===== config.mk =====
export PLATFORM = ihp-sg13g2
export DESIGN_NAME = datapath_mem_seq
export DESIGN_NICKNAME = d
export VERILOG_FILES = /design/src/rtl/datapath_mem_seq.sv
export SDC_FILE = /design/constraint.sdc
export NUM_CORES = 1
export LEC_CHECK = 0
export BUFFER_PORTS_ARGS = -buffer_cell sg13g2_buf_2
export CAP_MARGIN = 20
export CORE_MARGIN = 35
export CORE_UTILIZATION = 55
export CTS_CLUSTER_DIAMETER = 50
export DETAILED_ROUTE_END_ITERATION = 12
export PLACE_DENSITY = 0.88
export RECOVER_POWER = 50
export SLEW_MARGIN = 20
export SYNTH_ARGS = -nofsm -noshare
export SYNTH_HDL_FRONTEND = slang
export SYNTH_SLANG_ARGS = --single-unit

===== constraint.sdc =====
create_clock -name CLK -period 2.31 [get_ports CLK]
set_input_delay 0.231 -clock CLK [delete_from_list [all_inputs] [get_ports CLK]]
set_output_delay 0.231 -clock CLK [all_outputs]
set_load 0.02 [all_outputs]

===== src/rtl/datapath_mem_seq.sv =====
// Multicycle memory sequencer: owns the PC, serialises instruction fetch and data
// access so that only one cache request is outstanding, and tracks the LL/SC link.
module datapath_mem_seq #(
  parameter int                ADDR_W  = 32,
  parameter int                DATA_W  = 32,
  parameter logic [ADDR_W-1:0] PC_INIT = '0
) (
  input  logic              CLK,
  input  logic              RST,
  // instruction side of the cache
  input  logic              ihit,
  input  logic [DATA_W-1:0] imemload,
  output logic              imemREN,
  output logic [ADDR_W-1:0] imemaddr,
  // data side of the cache
  input  logic              dhit,
  input  logic [DATA_W-1:0] dmemload,
  output logic              dmemREN,
  output logic              dmemWEN,
  output logic              datomic,
  output logic [DATA_W-1:0] dmemstore,
  output logic [ADDR_W-1:0] dmemaddr,
  output logic              halt,
  // datapath control side
  output logic [DATA_W-1:0] instr,
  output logic              instr_vld,
  output logic [ADDR_W-1:0] pc,
  input  logic              pc_we,
  input  logic [ADDR_W-1:0] pc_next,
  input  logic              mem_req,
  input  logic              mem_wr,
  input  logic              mem_atomic,
  input  logic [ADDR_W-1:0] mem_addr,
  input  logic [DATA_W-1:0] mem_wdata,
  output logic              mem_done,
  output logic [DATA_W-1:0] mem_rdata,
  input  logic              halt_req,
  // coherence snoop
  input  logic              snoop_inv,
  input  logic [ADDR_W-1:0] snoop_addr
);

  localparam int WORD_W = ADDR_W - 2;

  typedef enum logic [2:0] {
    S_FETCH  = 3'd0,
    S_EXEC   = 3'd1,
    S_DMEM   = 3'd2,
    S_SCFAIL = 3'd3,
    S_HALT   = 3'd4
  } state_t;

  state_t              state_q, state_d;
  logic [ADDR_W-1:0]   pc_q, pc_d;
  logic [DATA_W-1:0]   instr_q, instr_d;
  logic                instr_vld_q, instr_vld_d;
  logic [DATA_W-1:0]   rdata_q, rdata_d;
  logic [WORD_W-1:0]   link_word_q, link_word_d;
  logic                link_vld_q, link_vld_d;
  logic                op_wr_q, op_wr_d;
  logic                op_atomic_q, op_atomic_d;
  logic [ADDR_W-1:0]   op_addr_q, op_addr_d;
  logic [DATA_W-1:0]   op_wdata_q, op_wdata_d;

  logic snoop_hit;
  logic link_live;
  logic req_link_hit;
  logic op_link_hit;
  logic unused_bits;

  // byte offset bits never take part in the word-granular link compare
  assign unused_bits = ^snoop_addr[1:0];

  assign snoop_hit    = snoop_inv && link_vld_q &&
                        (snoop_addr[ADDR_W-1:2] == link_word_q);
  // a matching snoop in the same cycle already kills the link for an SC decision
  assign link_live    = link_vld_q && !snoop_hit;
  assign req_link_hit = link_live && (mem_addr[ADDR_W-1:2] == link_word_q);
  assign op_link_hit  = link_vld_q && (op_addr_q[ADDR_W-1:2] == link_word_q);

  always_comb begin
    state_d     = state_q;
    pc_d        = pc_q;
    instr_d     = instr_q;
    instr_vld_d = 1'b0;
    rdata_d     = rdata_q;
    link_word_d = link_word_q;
    link_vld_d  = link_vld_q;
    op_wr_d     = op_wr_q;
    op_atomic_d = op_atomic_q;
    op_addr_d   = op_addr_q;
    op_wdata_d  = op_wdata_q;

    if (snoop_hit) begin
      link_vld_d = 1'b0;
    end

    unique case (state_q)
      S_FETCH: begin
        if (ihit) begin
          instr_d     = imemload;
          instr_vld_d = 1'b1;
          state_d     = S_EXEC;
        end
      end

      S_EXEC: begin
        if (halt_req) begin
          state_d = S_HALT;
        end else if (mem_req) begin
          op_wr_d     = mem_wr;
          op_atomic_d = mem_atomic;
          op_addr_d   = mem_addr;
          op_wdata_d  = mem_wdata;
          if (mem_wr && mem_atomic && !req_link_hit) begin
            state_d = S_SCFAIL;
          end else begin
            state_d = S_DMEM;
          end
        end else if (pc_we) begin
          pc_d    = pc_next;
          state_d = S_FETCH;
        end
      end

      S_DMEM: begin
        if (dhit) begin
          state_d = S_EXEC;
          if (!op_wr_q) begin
            rdata_d = dmemload;
            // LL set overrides a same-cycle snoop clear
            if (op_atomic_q) begin
              link_word_d = op_addr_q[ADDR_W-1:2];
              link_vld_d  = 1'b1;
            end
          end else if (op_atomic_q) begin
            rdata_d    = {{(DATA_W-1){1'b0}}, 1'b1};
            link_vld_d = 1'b0;
          end else if (op_link_hit) begin
            link_vld_d = 1'b0;
          end
        end
      end

      S_SCFAIL: begin
        rdata_d    = '0;
        link_vld_d = 1'b0;
        state_d    = S_EXEC;
      end

      S_HALT: begin
        state_d = S_HALT;
      end

      default: begin
        state_d = S_FETCH;
      end
    endcase
  end

  always_ff @(posedge CLK) begin
    if (RST) begin
      state_q     <= S_FETCH;
      pc_q        <= PC_INIT;
      instr_q     <= '0;
      instr_vld_q <= 1'b0;
      rdata_q     <= '0;
      link_word_q <= '0;
      link_vld_q  <= 1'b0;
      op_wr_q     <= 1'b0;
      op_atomic_q <= 1'b0;
      op_addr_q   <= '0;
      op_wdata_q  <= '0;
    end else begin
      state_q     <= state_d;
      pc_q        <= pc_d;
      instr_q     <= instr_d;
      instr_vld_q <= instr_vld_d;
      rdata_q     <= rdata_d;
      link_word_q <= link_word_d;
      link_vld_q  <= link_vld_d;
      op_wr_q     <= op_wr_d;
      op_atomic_q <= op_atomic_d;
      op_addr_q   <= op_addr_d;
      op_wdata_q  <= op_wdata_d;
    end
  end

  // cache requests decode straight from the state so they drop the cycle after RST
  assign imemREN   = (state_q == S_FETCH);
  assign imemaddr  = pc_q;
  assign dmemREN   = (state_q == S_DMEM) && !op_wr_q;
  assign dmemWEN   = (state_q == S_DMEM) && op_wr_q;
  assign datomic   = (state_q == S_DMEM) && op_atomic_q;
  assign dmemaddr  = (state_q == S_DMEM) ? op_addr_q  : '0;
  assign dmemstore = (state_q == S_DMEM) ? op_wdata_q : '0;
  assign halt      = (state_q == S_HALT);
  assign instr     = instr_q;
  assign instr_vld = instr_vld_q;
  assign pc        = pc_q;
  assign mem_done  = ((state_q == S_DMEM) && dhit) || (state_q == S_SCFAIL);
  // rdata_d equals rdata_q except on the completing cycle, where it carries the result
  assign mem_rdata = rdata_d;

endmodule


==> results_dict.tcl <==
set metrics [dict create \
    hold_viol 0 \
    slowest_stage "dfrbpq_1" \
    ys_ff_latch 197 \
    power_leakage_nw 649.3 \
    io_pins 401 \
    yosys-top-cells-area "dfrbpq_1 (53%), nand2_1 (14%), a21oi_1 (8.1%)" \
    core_area_um2 32320 \
    final_common_cell "nand2_1" \
    start_kind "flop" \
    syn_to_final_growth_pct 32.61 \
    cp.required_ps 2080 \
    drv_slew 0 \
    hold_depth 3 \
    violations "max-fanout violations" \
    ir_drop_mv 7.361 \
    fin_skew_ps 7.039 \
    synth_top_flop_cell "dfrbpq_1" \
    fmax_ghz 0.4824 \
    cts_max_level 5 \
    route.metal4.wl_mm 1.683 \
    final_nets 1990 \
    wl_metal3_mm 24.02 \
    totalWireLength_mm 54.49 \
    grt_usage 0.1092 \
    drv_fanout 1 \
    hp-class "in -> reg" \
    r2r.worst_path.cells 8 \
    drive_above_1_share 0.1954 \
    core.rowCount 47 \
    drt_first_pass_iters 4 \
    rsz0062_at_grt "false" \
    dieArea_um2 63610 \
    place.gp.congestion 0.6264 \
    grt_start_max_net_pins 17 \
    cts_tree "built" \
    antenna_cells 0 \
    io_buffers 398 \
    synth_top_cell_by_area "dfrbpq_1" \
    path_cells "or2_1 > nor4_2 > buf_2 > buf_1 > buf_1 > nand2_1 > o21ai_1 > buf_2" \
    synthesis.area_um2 18260 \
    tap_cells 0 \
    initial_core_util 0.5650 \
    die_h_um 252.2 \
    cts_hold_buf 0 \
    clkTransAtPathRegs_ps 30 \
    clk_path_buf_depth 3 \
    clock_latency_ps 370 \
    syn_area_per_cell_um2 15.80 \
    status "complete, but fails checks" \
    tightest_slew_ps 405.9 \
    worstPathMaxFanout 8 \
    fin_crit_sh 0.8974 \
    critical_path.max_stage_delay_ps 230 \
    end_kind "output port" \
    crit_arrival_ps 1840 \
    setup_viol_count_final 0 \
    setup_tns_ps 0 \
    netlist_instances 1156 \
    min_period_ps 2073 \
    cts_buffers 49 \
    via_per_inst 5.334 \
    yosysSeqAreaShare 0.5285 \
    wl_metal2_mm 28.78 \
    grt_pass1_wl_mm 77.90 \
    yosysTopAreaCellShare 0.5285 \
    cts_setup_buffers 0 \
    final_cell_area_um2 24220 \
    overflow 0 \
    vias 9554 \
    fillerInstances 1495 \
    highest-signal-layer "Metal4" \
    ys.warnings.count 1 \
    grt_pass1_vias 9549 \
    timing.slew.headroom 0.8381 \
    pre_cts_ws_ps 502.3 \
    placed_cell_area_um2 22870 \
    dp_hpwl_mm 46.08 \
    path_class "reg -> out" \
    drc 0 \
    power_mw 8.443 \
    final_cell_mix "nand2_1 (358), buf_2 (298), buf_1 (198), dfrbpq_1 (197), tiehi (197)" \
    cts_resized 0 \
    wl_per_cell_um 30.42 \
    cts_sinks 197 \
    timing.final.ws_setup_ps 237.0 \
    synthDistinctLibCells 30 \
    root_buffer "buf_8" \
    ant_nets 0 \
    antenna_found_initial 0 \
    dieWidth_um 252.2 \
    p_per_area_nw_per_um2 348.7 \
    max-cap-violations 0 \
    drtIter0Drc 554 \
]
synth_stat cells (all sizes together) (6+ instances only):
library cell    n
a21oi         164
and2          102
buf           111
dfrbpq        197
inv            39
nand2         358
nand3           8
nand4          13
nor2            6
nor3            7
nor4           13
o21ai          37
xnor2          56
xor2           34
worst paths after layout:
| check | start | endpoint | slack [ps] |
|---|---|---|---|
| setup reg to reg | state_q[1] | op_wdata_q[24] | 540 |
| hold reg to reg | instr[1] | instr[1] | 300 |
| setup / recovery | state_q[0] | mem_rdata[3] | 240 |
| hold / removal | imemload[1] | instr[1] | 30 |
metrics by stage:
step,instances,util,hold slack [ps]
after floorplan,1352,-,276.6
after CTS,1788,0.7551,4.333
after global placement,1734,0.7077,283.5
final,1791,0.7492,31.70
after detailed placement,1734,0.7077,289.6
after global routing,1791,0.7492,5.812
report_power, final:
group	switching (mW)	internal [mW]
clock	1.04	2.06
combinational	0.341	0.209
sequential	0.0421	4.75
cell type report:
| cell class | instances | area [µm²] | share of cell area |
|---|---|---|---|
| Inverter | 39 | 212.3 | 0.008767 |
| Sequential cell | 197 | 9651 | 0.3985 |
| Tie cell | 197 | 1430 | 0.05904 |
| Multi-Input combinational cell | 808 | 7250 | 0.2994 |
| Clock buffer | 49 | 1504 | 0.06212 |
| Clock inverter | 5 | 27.22 | 0.001124 |
| Timing Repair Buffer | 496 | 4140 | 0.1710 |
worst max-delay path: cells and delay by family, from the launching register on:
family	cells	cell delay, ps
flip-flops	1	230
AO/OA/AOI/OAI	1	80
AND/OR/NAND/NOR	3	530
buffers and inverters	4	640
metal layers:
metal   vias to the layer above  GRT usage
Metal5                        -          0
Metal4                        0   0.002777
Metal3                      251     0.1714
Metal2                     4403     0.2731
Metal1                     4900          -
cell families after synthesis:
logic type | Yosys count | share of synthesized area
and+or+nand+nor | 513 | 0.2232
AOI/OAI and AO/OA | 204 | 0.1024
buffers and inverters | 150 | 0.07293
xor gates and xnor gates | 90 | 0.07154
muxes | 1 | 0.0009936
other | 1 | 0.0003975
DFF | 197 | 0.5285
registers in the layout, indices dropped and copies added, names as in the netlist:
| name | cells |
|---|---|
| op_atomic_q | 1 |
| link_word_q | 30 |
| state_q | 3 |
| op_wdata_q | 32 |
| link_vld_q | 1 |
| instr | 32 |
| rdata_q | 32 |
| op_wr_q | 1 |
| instr_vld | 1 |
| imemaddr | 32 |
| op_addr_q | 32 |
Note: power is estimated with default switching activity, not from simulation.
